### src/rtl/i2s_adc_rx_if.sv
// Signal bundle between the external I2S ADC pins and the receiver front end.
// The master side drives the serial pins; the slave side is the deserializer.
interface i2s_adc_rx_if #(
    parameter int DATA_W = 24
) ();
    logic              sck_i;
    logic              ws_i;
    logic              sd_i;
    logic [DATA_W-1:0] signal;
    logic              signal_en;
    logic              frame_err;

    modport master (
        output sck_i, ws_i, sd_i,
        input  signal, signal_en, frame_err
    );

    modport slave (
        input  sck_i, ws_i, sd_i,
        output signal, signal_en, frame_err
    );
endinterface

### src/rtl/i2s_adc_rx.sv
// I2S receiver: oversamples the ADC bit clock in the system clock domain and
// deserializes one channel into a DATA_W-bit word with a one-cycle strobe.
module i2s_adc_rx #(
    parameter int DATA_W  = 24,
    parameter int SLOT_W  = 32,
    parameter int CHANNEL = 0
) (
    input  logic         clk,
    input  logic         reset,
    i2s_adc_rx_if.slave  bus
);
    localparam int               CNT_W    = $clog2(SLOT_W + 3);
    localparam logic [CNT_W-1:0] CNT_ONE  = CNT_W'(1);
    localparam logic [CNT_W-1:0] CNT_DATA = CNT_W'(DATA_W);
    localparam logic [CNT_W-1:0] CNT_MAX  = CNT_W'(SLOT_W + 1);
    localparam logic             CH_WS    = 1'(CHANNEL);

    typedef enum logic [1:0] {IDLE, DELAY, SHIFT, SKIP} state_t;

    state_t            state_q, state_d;
    logic              sck_meta_q, sck_sync_q, sck_prev_q;
    logic              ws_meta_q, ws_sync_q, ws_prev_q, ws_prev_d;
    logic              sd_meta_q, sd_sync_q;
    logic [DATA_W-2:0] shift_q, shift_d;
    logic [CNT_W-1:0]  cnt_q, cnt_d;
    logic [DATA_W-1:0] signal_q, signal_d;
    logic              signal_en_q, signal_en_d;
    logic              frame_err_q, frame_err_d;

    logic              sample_evt;
    logic              ws_edge;
    logic              enter_sel;
    logic [DATA_W-1:0] shift_in;
    logic [CNT_W-1:0]  cnt_inc;

    // A ws edge that lands outside IDLE is re-used as an IDLE entry on the
    // same sample event, so a slot boundary is never lost to error recovery.
    always_comb begin
        sample_evt  = sck_sync_q & ~sck_prev_q;
        ws_edge     = sample_evt & (ws_sync_q != ws_prev_q);
        enter_sel   = (ws_sync_q == CH_WS);
        shift_in    = {shift_q, sd_sync_q};
        cnt_inc     = cnt_q + CNT_ONE;

        state_d     = state_q;
        shift_d     = shift_q;
        cnt_d       = cnt_q;
        signal_d    = signal_q;
        signal_en_d = 1'b0;
        frame_err_d = 1'b0;
        ws_prev_d   = sample_evt ? ws_sync_q : ws_prev_q;

        if (sample_evt) begin
            case (state_q)
                IDLE: begin
                    if (ws_edge && enter_sel) state_d = DELAY;
                end
                DELAY: begin
                    shift_d = shift_in[DATA_W-2:0];
                    cnt_d   = CNT_ONE;
                    state_d = SHIFT;
                end
                SHIFT: begin
                    if (ws_edge) begin
                        frame_err_d = 1'b1;
                        state_d     = enter_sel ? DELAY : IDLE;
                    end else begin
                        shift_d = shift_in[DATA_W-2:0];
                        cnt_d   = cnt_inc;
                        if (cnt_inc == CNT_DATA) begin
                            signal_d    = shift_in;
                            signal_en_d = 1'b1;
                            state_d     = SKIP;
                        end
                    end
                end
                SKIP: begin
                    // Padding bits are only counted; a lost ws edge trips the limit.
                    if (ws_edge) begin
                        state_d = enter_sel ? DELAY : IDLE;
                    end else if (cnt_q >= CNT_MAX) begin
                        frame_err_d = 1'b1;
                        state_d     = IDLE;
                    end else begin
                        cnt_d = cnt_inc;
                    end
                end
                default: state_d = IDLE;
            endcase
        end
    end

    always_ff @(posedge clk or negedge reset) begin
        if (!reset) begin
            sck_meta_q  <= 1'b0;
            sck_sync_q  <= 1'b0;
            sck_prev_q  <= 1'b0;
            ws_meta_q   <= 1'b0;
            ws_sync_q   <= 1'b0;
            ws_prev_q   <= 1'b0;
            sd_meta_q   <= 1'b0;
            sd_sync_q   <= 1'b0;
            shift_q     <= '0;
            cnt_q       <= '0;
            state_q     <= IDLE;
            signal_q    <= '0;
            signal_en_q <= 1'b0;
            frame_err_q <= 1'b0;
        end else begin
            sck_meta_q  <= bus.sck_i;
            sck_sync_q  <= sck_meta_q;
            sck_prev_q  <= sck_sync_q;
            ws_meta_q   <= bus.ws_i;
            ws_sync_q   <= ws_meta_q;
            ws_prev_q   <= ws_prev_d;
            sd_meta_q   <= bus.sd_i;
            sd_sync_q   <= sd_meta_q;
            shift_q     <= shift_d;
            cnt_q       <= cnt_d;
            state_q     <= state_d;
            signal_q    <= signal_d;
            signal_en_q <= signal_en_d;
            frame_err_q <= frame_err_d;
        end
    end

    assign bus.signal    = signal_q;
    assign bus.signal_en = signal_en_q;
    assign bus.frame_err = frame_err_q;
endmodule
### src/flat_wrapper.sv
// flat-port wrapper written by rule: the top's interface ports become plain ports
module i2s_adc_rx_flat 
#(
    parameter int DATA_W  = 24,
    parameter int SLOT_W  = 32,
    parameter int CHANNEL = 0
)
  (clk, reset, bus_sck_i, bus_ws_i, bus_sd_i, bus_signal, bus_signal_en, bus_frame_err);
  i2s_adc_rx_if #(.DATA_W(DATA_W)) bus_i ();
  input  logic clk;
  input  logic reset;
  input wire logic [$bits(bus_i.sck_i)-1:0] bus_sck_i;
  input wire logic [$bits(bus_i.ws_i)-1:0] bus_ws_i;
  input wire logic [$bits(bus_i.sd_i)-1:0] bus_sd_i;
  output wire logic [$bits(bus_i.signal)-1:0] bus_signal;
  output wire logic [$bits(bus_i.signal_en)-1:0] bus_signal_en;
  output wire logic [$bits(bus_i.frame_err)-1:0] bus_frame_err;
  assign bus_i.sck_i = bus_sck_i;
  assign bus_i.ws_i = bus_ws_i;
  assign bus_i.sd_i = bus_sd_i;
  assign bus_signal = bus_i.signal;
  assign bus_signal_en = bus_i.signal_en;
  assign bus_frame_err = bus_i.frame_err;
  i2s_adc_rx #(.DATA_W(DATA_W), .SLOT_W(SLOT_W), .CHANNEL(CHANNEL)) u_core (.clk(clk), .reset(reset), .bus(bus_i));
endmodule
### config.mk
export PLATFORM = ihp-sg13g2
export DESIGN_NAME = i2s_adc_rx_flat
export DESIGN_NICKNAME = d
export VERILOG_FILES = /design/src/rtl/i2s_adc_rx_if.sv /design/src/rtl/i2s_adc_rx.sv /design/src/flat_wrapper.sv
export SDC_FILE = /design/constraint.sdc
export NUM_CORES = 1
export LEC_CHECK = 0
export BUFFER_PORTS_ARGS = -buffer_cell sg13g2_buf_2
export CAP_MARGIN = 20
export CORE_UTILIZATION = 35
export CTS_CLUSTER_DIAMETER = 150
export DETAILED_ROUTE_END_ITERATION = 7
export PLACE_DENSITY_LB_ADDON = 0.25
export SLEW_MARGIN = 10
export SYNTH_ARGS = -nofsm -noshare
export SYNTH_HDL_FRONTEND = slang
export SYNTH_SLANG_ARGS = --single-unit
export TNS_END_PERCENT = 50
### constraint.sdc
create_clock -name clk -period 2.07 [get_ports clk]
set_input_delay 0.414 -clock clk [delete_from_list [all_inputs] [get_ports clk]]
set_output_delay 0.414 -clock clk [all_outputs]
set_load 0.005 [all_outputs]
# == Word level (Yosys, flattened, before mapping) ==
# Cells that the tools add are included.
# word_totals
register_bits,65
input_bits,5
output_inout_bits,26
word_cells,62
# classes
addsub,1
order_cmp,1
eq_ne,11
mux,22
bitwise,5
reduce_logical,8
# ops
operator,count
$pmux W23 S2,1
$mux W23,1
$mux W6,3
$pmux W6 S3,1
$mux W2,5
$mux W1,9
$pmux W2 S4,1
$reduce_and A4 Y1,2
$add A6 B1 Y6 const B,1
$eq A6 B5 Y1 const B,1
$ge A6 B6 Y1 const B,1
$ne A2 B2 Y1 const B,3
$ne A3 B1 Y1 const B,2
$reduce_and A5 Y1,1
$eq A2 B2 Y1 const B,2
$not A1 Y1,3
$reduce_and A3 Y1,1
$reduce_bool A3 Y1,1
$and A1 B1 Y1,2
$eq A2 B1 Y1 const B,1
$logic_not A2 Y1,1
$ne A2 B1 Y1 const B,1
$pmux W1 S2,1
$reduce_bool A2 Y1,1
2 further kinds,2

# == Depth between registers and ports, before layout ==
# Gate-level depths: netlist of run 1.
# logic_depth
word_depth,6
mapped_depth,6
depth_no_buf,4

# == Worst setup path after synthesis of run 1 ==
# OpenSTA, ideal clock, no wires.
# synth_timing
path_type,register to register
start,register u_core.ws_prev_q
end,register u_core.shift_q[10]
setup_time_ns,0.122
arrival_ns,1.048
required_ns,1.948
setup_slack_ns,0.900
stages_incl_launch_ff,6
n_path_buf,1
period_less_slack_ns,1.170
cell_sequence,dfrbpq_1 xnor2_1 nand3b_1 a21oi_2 buf_8 mux2_1
# synth_via
elab_chain_len,4
# synth_lines
item,line_no,rtl
start: declaration,i2s_adc_rx.sv:22,"logic ws_meta_q, ws_sync_q, ws_prev_q, ws_prev_d;"
start signal: assignment,i2s_adc_rx.sv:115,ws_prev_q <= ws_prev_d;
$ne A1 B1 Y1,i2s_adc_rx.sv:40,ws_edge = sample_evt & (ws_sync_q != ws_prev_q);
$and A1 B1 Y1,i2s_adc_rx.sv:40,
$ne A2 B2 Y1 (no source line),--,
$reduce_and A3 Y1 (no source line),--,
end signal: assignment,i2s_adc_rx.sv:118,shift_q <= shift_d;
end: declaration,i2s_adc_rx.sv:24,"logic [DATA_W-2:0] shift_q, shift_d;"
# No other way between the ends.
# A chain may end at the register's enable or synchronous reset.

# == Worst setup path after layout of run 1 ==
# layout_timing
start,register u_core.cnt_q[0]
end,"register u_core.signal_q[21], in the netlist u_core.bus.signal[21]"
# layout_via
elab_chain_len,3
# layout_lines
item,line_no,rtl
start: declaration,i2s_adc_rx.sv:25,"logic [CNT_W-1:0] cnt_q, cnt_d;"
start signal: assignment,i2s_adc_rx.sv:119,cnt_q <= cnt_d;
$add A6 B1 Y6,i2s_adc_rx.sv:43,cnt_inc = cnt_q + CNT_ONE;
$eq A6 B5 Y1,i2s_adc_rx.sv:70,if (cnt_inc == CNT_DATA) begin
$reduce_and A4 Y1 (no source line),--,
end signal: assignment,i2s_adc_rx.sv:121,signal_q <= signal_d;
end: declaration,i2s_adc_rx.sv:26,"logic [DATA_W-1:0] signal_q, signal_d;"
# No other way between the ends.

==> impl_results.md, run 1 <==
- IO Pins: 31
- H-tree depth: 4
- Setup repair after global routing missed its margin: false
- Die area: 23600 µm²
- Cell with the most instances after synthesis: dfrbpq_1
- R2R Path Start: u_core.cnt_q[0]
- Final Cycle Share: 71.7%
- Die Y: 154 µm
- Clock Tree Buf Depth: 2
- # diodes: 0
- Pwr dens: 515 nW/µm²
- Hold WC Path Type: in -> reg
- Final setup fails: 0
- Total wirelength of the detailed-routed design: 7260 µm
- Yosys cell types: 28
- CP endpoint kind: flop
- Placeable Area: 13800 µm²
- Number of post-CTS setup repair buffers: 0
- WL per Instance: 26.9 µm
- DRC: 0
- Status: finished with violations
- Fin crit period: 1480 ps
- LEAKAGE: 543 nW
- Worst Setup SP: u_core.cnt_q[0]
- Slew Limit Headroom: 89.3%
- Setup WS pre-CTS: 590 ps
- Kind of critical path: reg -> reg
- PortBufs: 30
- Post-CTS Resized: 0
- Layout cell share with drive strength beyond 1: 20.0%
- Least-Margin Pin Slew: 269 ps
- Setup tns final: 0 ps
- Worst path max stage delay: 280 ps
- Area growth, synth to finish: 14.9%
- Final Util: 40.9%
- Final Hold Fails: 0
- Max Slew Vio Count: 0
- Largest net degree at the start of global routing: 17
- CTS tree: built
- Buf+Inv Stages, Crit Path: 1
- Worst Path Arrival: 1690 ps
- Max Clk Rate: 674 MHz
- Mean Syn Cell Area: 25.6 µm²
- Reg-to-reg slack, setup: 590 ps
- Vias: 1655
- Die width: 154 µm
- CP Launch Type: flop
- Clock Latency Late Sink: 330 ps
- R2r worst-path depth: 5
- Syn Nets: 197
- Clock Sinks: 65
- Initial Utilization: 35.6%
- R2R Path End: u_core.bus.signal[21]
- Final worst slack: 586 ps
- Aggregate global-route resource usage: 4.57%
- Hold EP: u_core.sd_meta_q
- CP max FO: 8
- Clock skew: 5.57 ps
- Main synth FF type: dfrbpq_1
- Top post-synthesis cells by area: dfrbpq_1 (65%), mux2_1 (16%), o21ai_1 (2.2%)
- CTS Hold Buffers Added: 0
- Placer Congestion: 0.462
- Vias per std cell: 6.13
- Final ANT Viol Nets: 0
- Clock Pin Slew Worst Setup and Hold Paths: 30 ps
- Yosys top cell by area: dfrbpq_1
- Post-DP HPWL: 5150 µm
- DRC marker count from the first detailed-route iteration: 82
- # rows: 31
- VDD IR max: 5070 µV
- FF+latch count, synth: 65
- CP cell instances: nand3_1 -> or4_1 -> or3_1 -> buf_1 -> mux2_2
- Cells on Worst Hold Path: 1
- Failing checks: max-fanout violations
- Nets: 262
- Synthesized area: 4920 µm²
- Synth cell count leaders: dfrbpq_1 (65), mux2_1 (43), o21ai_1 (12)
- First-pass GRT wire length: 11800 µm
- Clock Tree Root: buf_4
- CTS buffer count: 17
- CP top delay family: simple AND/OR/NAND/NOR gates
- DR pass1 iterations: 4
- Gate count after technology mapping: 192
- Initial antenna violation count: 0
- Hold Slack: 173 ps
- Yosys top cell area share: 64.7%
- Tapcells: 0
- WP data required: 2280 ps
- Max-fanout violation count: 1
- Warnings from Yosys: 1
- Grt total ovfl: 0
- Overall power: 2.91 mW
- Vias in the first global route: 1843
- Hold_sp: bus_sd_i
- Max cap viols: 0
- Slowest stage cell, crit path: or3_1
- Sequential-to-total area share from yosys stat: 64.7%
## per-stage QoR
| step | area, µm² | std cells |
|---|---|---|
| after floorplan | 4920 | 192 |
| after global placement | 5190 | 238 |
| after detailed placement | 5190 | 238 |
| after CTS | 5660 | 270 |
| after global routing | 5660 | 270 |
| final | 5660 | 270 |
## kinds of logic after synthesis
group | count (synthesis) | share of synthesized area (%)
buffers and inverters | 14 | 4.42
muxes | 47 | 17.5
AOI/OAI and AO/OA | 25 | 5.23
DFF | 65 | 64.7
xor gates and xnor gates | 3 | 0.884
and+or+nand+nor | 38 | 7.33
## worst reg2reg max path: cells and delay by family (launching register included)
family,cells,stage delay (ps)
buffers and inverters,1,230
flip-flops,1,230
multiplexers,1,190
AND/OR/NAND/NOR,3,720
## worst max path at each step
stage / end / slack, ps / cells past startpoint
after floorplan: u_core.shift_q[10] / 900 / 5
after global placement: u_core.bus.signal[21] / 620 / 5
after detailed placement: u_core.bus.signal[21] / 590 / 5
after CTS: u_core.bus.signal[21] / 580 / 5
after global routing: u_core.bus.signal[21] / 470 / 5
final: u_core.bus.signal[21] / 590 / 5
## placed cells by master, fill, tap and decap left out, drive strengths merged
cell type	synthesis	layout
xnor2	2	2
or4	1	1
a221oi	2	2
mux2	47	47
a21oi	7	7
inv	6	21
nand4	1	1
or3	3	3
nor2	6	6
nor3	5	5
nand3b	2	2
nand3	6	6
nand2b	3	3
o21ai	12	12
nand2	5	5
a21o	4	4
xor2	1	1
nor2b	1	1
nor4	4	4
buf	8	71
or2	1	1
dfrbpq	65	65
## routing by layer
layer / up-vias / track usage [%] / wire (µm)
Metal3: 16 / 7.89 / 3470
Metal5: - / 0 / 0
Metal4: 0 / 0 / 119
Metal1: 883 / - / -
Metal2: 756 / 10.7 / 3680
## registers in the layout, summed over array words and instances (netlist names)
name and cells:
u_core.bus.frame_err 1, u_core.sck_meta_q 1, u_core.bus.signal 24, u_core.ws_sync_q 1, u_core.ws_meta_q 1, u_core.shift_q 23
u_core.ws_prev_q 1, u_core.sd_sync_q 1, u_core.sck_sync_q 1, u_core.state_q 2, u_core.bus.signal_en 1, u_core.sd_meta_q 1
u_core.cnt_q 6, u_core.sck_prev_q 1
## power by group
group          switching [mW]  internal [mW]
logic                  0.0766         0.0541
registers              0.0375           1.77
clock network           0.368          0.603
total                   0.482           2.43
## cell type report
cell class / count / area [µm²]
timing repair buffer: 54 / 446
multi-input combinational: 113 / 1520
fill: 836 / 8180
clock buffer: 17 / 392
sequential: 65 / 3180
clock inverter: 15 / 81.6
inverter: 6 / 32.7
Power figures use the tool's default switching activity.
==> inputs of run 2 (changes only) <==
ABC_AREA = 1   (was unset)
clock period = 1.3 ns   (was 2.07 ns; I/O delays follow)
==> run 2 against run 1 <==
  * The flow still finishes with violations (max-fanout violations)
  * Clock-buffer cell count unchanged
  * Critical path depth increased by 3
  * Via count rose by 26%
  * Critical path type unchanged
  * Largest power group unchanged
==> impl_results.md, run 2 <==
- VDD IR max: 14700 µV (was 5070 µV)
- CP cell instances: xor2_1 -> nand2_1 -> nand2_2 -> nor3_2 -> buf_4 -> buf_1 -> nand2_1 -> o21ai_1 (was nand3_1 -> or4_1 -> or3_1 -> buf_1 -> mux2_2)
- Clock skew: 3.63 ps (was 5.57 ps)
- LEAKAGE: 525 nW (was 543 nW)
- Gate count after technology mapping: 309 (was 192)
- R2R Path End: u_core.bus.signal[0] (was u_core.bus.signal[21])
- Max FFs per register: 24 (unchanged)
- FF+latch count, synth: 65 (unchanged)
- Critical Path Stages: 8 (was 5)
- Slew Limit Headroom: 89.9% (was 89.3%)
- CTS tree: built (unchanged)
- Clock Sinks: 65 (unchanged)
- Number of post-CTS setup repair buffers: 0 (unchanged)
- Die width: 156 µm (was 154 µm)
- R2r worst-path depth: 8 (was 5)
- Grt total ovfl: 0 (unchanged)
- Final ANT Viol Nets: 0 (unchanged)
- WL per Instance: 19.5 µm (was 26.9 µm)
- Worst path max stage delay: 210 ps (was 280 ps)
- Reg-to-reg slack, setup: 110 ps (was 590 ps)
- Overall power: 5.17 mW (was 2.91 mW)
- Top post-synthesis cells by area: dfrbpq_1 (62%), nand2_1 (16%), nand3_1 (5.0%) (was dfrbpq_1 (65%), mux2_1 (16%), o21ai_1 (2.2%))
- WP data required: 1500 ps (was 2280 ps)
- Tapcells: 0 (unchanged)
- Fin crit period: 1190 ps (was 1480 ps)
- Pwr dens: 849 nW/µm² (was 515 nW/µm²)
- Least-Margin Pin Slew: 253 ps (was 269 ps)
- Psw: 1.04 mW (was 482 µW)
- Setup repair after global routing missed its margin: false (unchanged)
- Sequential Power Share: 59.0% (was 62.2%)
- # rows: 31 (unchanged)
- Max Clk Rate: 841 MHz (was 674 MHz)
- Die area: 24200 µm² (was 23600 µm²)
- Final worst slack: 111 ps (was 586 ps)
- Sw Share: 20.2% (was 16.5%)
- DP Cell Count: 363 (was 238)
- Post-DP HPWL: 5590 µm (was 5150 µm)
- DRC: 0 (unchanged)
- Kind of critical path: reg -> reg (unchanged)
- Setup tns final: 0 ps (unchanged)
- Largest net degree at the start of global routing: 17 (unchanged)
- Synth cell count leaders: nand2_1 (109), dfrbpq_1 (65), inv_1 (33), nand3_1 (28), o21ai_1 (26) (was dfrbpq_1 (65), mux2_1 (43), o21ai_1 (12))
- CP top delay family: simple AND/OR/NAND/NOR gates (unchanged)
- Syn Nets: 314 (was 197)
- Top cell by count, worst path: nand2_1
- CTS buffer count: 17 (unchanged)
- Vias in the first global route: 2191 (was 1843)
- Clock Tree Buf Depth: 2 (unchanged)
- Cell with the most instances after synthesis: nand2_1 (was dfrbpq_1)
- PortBufs: 30 (unchanged)
- Final Cycle Share: 91.4% (was 71.7%)
- Slowest stage cell, crit path: dfrbpq_1 (was or3_1)
- Die Y: 156 µm (was 154 µm)
- Worst Path Arrival: 1390 ps (was 1690 ps)
- CP endpoint kind: flop (unchanged)
- Layout cell share with drive strength beyond 1: 17.3% (was 20.0%)
- Area growth, synth to finish: 19.2% (was 14.9%)
- Warnings from Yosys: 1 (unchanged)
- Setup WS pre-CTS: 46.5 ps (was 590 ps)
- # diodes: 0 (unchanged)
- Placeable Area: 14100 µm² (was 13800 µm²)
- Worst Setup SP: u_core.ws_prev_q (was u_core.cnt_q[0])
- Failing checks: max-fanout violations (unchanged)
- Main synth FF type: dfrbpq_1 (unchanged)
- Yosys cell types: 21 (was 28)
- Placer Congestion: 0.469 (was 0.462)
- Max Slew Vio Count: 0 (unchanged)
- DR pass1 iterations: 4 (unchanged)
- Comb power frac: 11.1% (was 4.5%)
- Synthesized area: 5100 µm² (was 4920 µm²)
- Nets: 390 (was 262)
- Cell Count, Final, Fillers Out: 398 (was 270)
- Status: finished with violations (unchanged)
- CP Launch Type: flop (unchanged)
- Internal: 4.12 mW (was 2.43 mW)
- Vias: 2092 (was 1655)
- Buf+Inv Stages, Crit Path: 2 (was 1)
- Aggregate global-route resource usage: 4.78% (was 4.57%)
- Vias per std cell: 5.26 (was 6.13)
- Hold WC Path Type: in -> async (was in -> reg)
- Max-fanout violation count: 1 (unchanged)
- Clock Tree Root: buf_4 (unchanged)
- Total wirelength of the detailed-routed design: 7750 µm (was 7260 µm)
- DRC marker count from the first detailed-route iteration: 89 (was 82)
- Clock Latency Late Sink: 330 ps (about the same)
- Clock Power Share: 29.9% (was 33.3%)
- CP max FO: 6 (was 8)
- Filler Cell Count: 878 (was 836)
- Multi-input gate area: 1590 µm² (was 1520 µm²)
- Mean Syn Cell Area: 16.5 µm² (was 25.6 µm²)
- H-tree depth: 4 (unchanged)
- Initial Utilization: 36.3% (was 35.6%)
- IO Pins: 31 (unchanged)
- Initial antenna violation count: 0 (unchanged)
- Crit path to: u_core.bus.signal[0] (was u_core.bus.signal[21])
- Max cap viols: 0 (unchanged)
- Final setup fails: 0 (unchanged)
- Leading cell type in the layout, fill and taps excluded: nand2_1 (was dfrbpq_1)
- Final Hold Fails: 0 (unchanged)
- Sequential-to-total area share from yosys stat: 62.4% (was 64.7%)
- Yosys top cell by area: dfrbpq_1 (unchanged)
- R2R Path Start: u_core.ws_prev_q (was u_core.cnt_q[0])
- Yosys top cell area share: 62.4% (was 64.7%)
- Clock Pin Slew Worst Setup and Hold Paths: 30 ps (about the same)
- FF/Latch Area: 3180 µm² (unchanged)
- First-pass GRT wire length: 12900 µm (was 11800 µm)
- Most frequent cells in the layout: nand2_1 (108), dfrbpq_1 (65), inv_1 (48) (was dfrbpq_1 (65), mux2_1 (43), buf_2 (30))
==> run 2: routing by layer <==
layer	vias to the layer above	routed length, µm	part of all wire (%)	GRT usage, %
Metal1	1191	-	-	-
Metal2	893	4110	53	11.7
Metal3	8	3600	46	7.85
Metal4	0	38	0.49	0
Metal5	-	0	0	0
==> run 2: cell type report <==
type / count / area share (%)
clock buffer: 17 / 6.44
sequential: 65 / 52.4
clock inverter: 15 / 1.34
timing repair buffer: 70 / 10.5
inverter: 35 / 3.19
multi-input combinational: 196 / 26.2
==> run 2: kinds of logic (layout without fill, tap and decap cells) <==
group	after synthesis	in the layout	share of synthesized area [%]
AND/OR/NAND/NOR	165	165	25.4
XOR/XNOR	2	2	0.569
buffers and inverters	48	137	6.44
flip-flops	65	65	62.4
AO/OA/AOI/OAI	29	29	5.16
==> run 2: repair_timing <==
| action | CTS | global route |
|---|---|---|
| hold buffers | 0 | 3 |
| setup endpoints to repair | 0 | 17 |
| gates resized for setup | 0 | 5 |
| endpoints found under the hold margin | 0 | 3 |
==> run 2: worst min path at each step <==
| stage | startpoint | to | slack (ps) | cells after the start |
|---|---|---|---|---|
| after global routing | reset | u_core.shift_q[7] | 180 | 1 |
| after detailed placement | u_core.sd_meta_q | u_core.sd_sync_q | 180 | 0 |
| after global placement | u_core.sd_meta_q | u_core.sd_sync_q | 180 | 0 |
| after floorplan | u_core.sck_meta_q | u_core.sck_sync_q | 180 | 0 |
| final | reset | u_core.shift_q[20] | 190 | 1 |
| after CTS | bus_sck_i | u_core.sck_meta_q | 1 | 1 |
==> run 2: worst register-to-register path, stage by stage (launching register included) <==
cell and delay [ps]:
dfrbpq_1 210, xor2_1 110, nand2_1 80, nand2_2 90, nor3_2 160, buf_4 160, buf_1 130, nand2_1 70
o21ai_1 50
==> run 2: power groups by stage <==
| stage | sequential (mW) | combinational, mW | clock, mW |
|---|---|---|---|
| 3_5_place_dp | 3.08 | 0.565 | 0 |
| 6_report | 3.05 | 0.575 | 1.54 |
| 4_1_cts | 3.05 | 0.568 | 1.58 |
| 3_3_place_gp | 3.08 | 0.557 | 0 |
| 5_1_grt | 3.06 | 0.659 | 1.69 |
| 2_1_floorplan | 3.06 | 0.390 | 0 |
==> run 2: stage by stage <==
| stage | hold WS [ps] | util (%) | area (µm²) |
|---|---|---|---|
| 3_5_place_dp | 184 | 39.4 | 5540 |
| 2_1_floorplan | 184 | - | 5100 |
| 3_3_place_gp | 184 | 39.4 | 5540 |
| 5_1_grt | 178 | 43.3 | 6080 |
| 6_report | 192 | 43.3 | 6080 |
| 4_1_cts | 1.31 | 42.8 | 6020 |
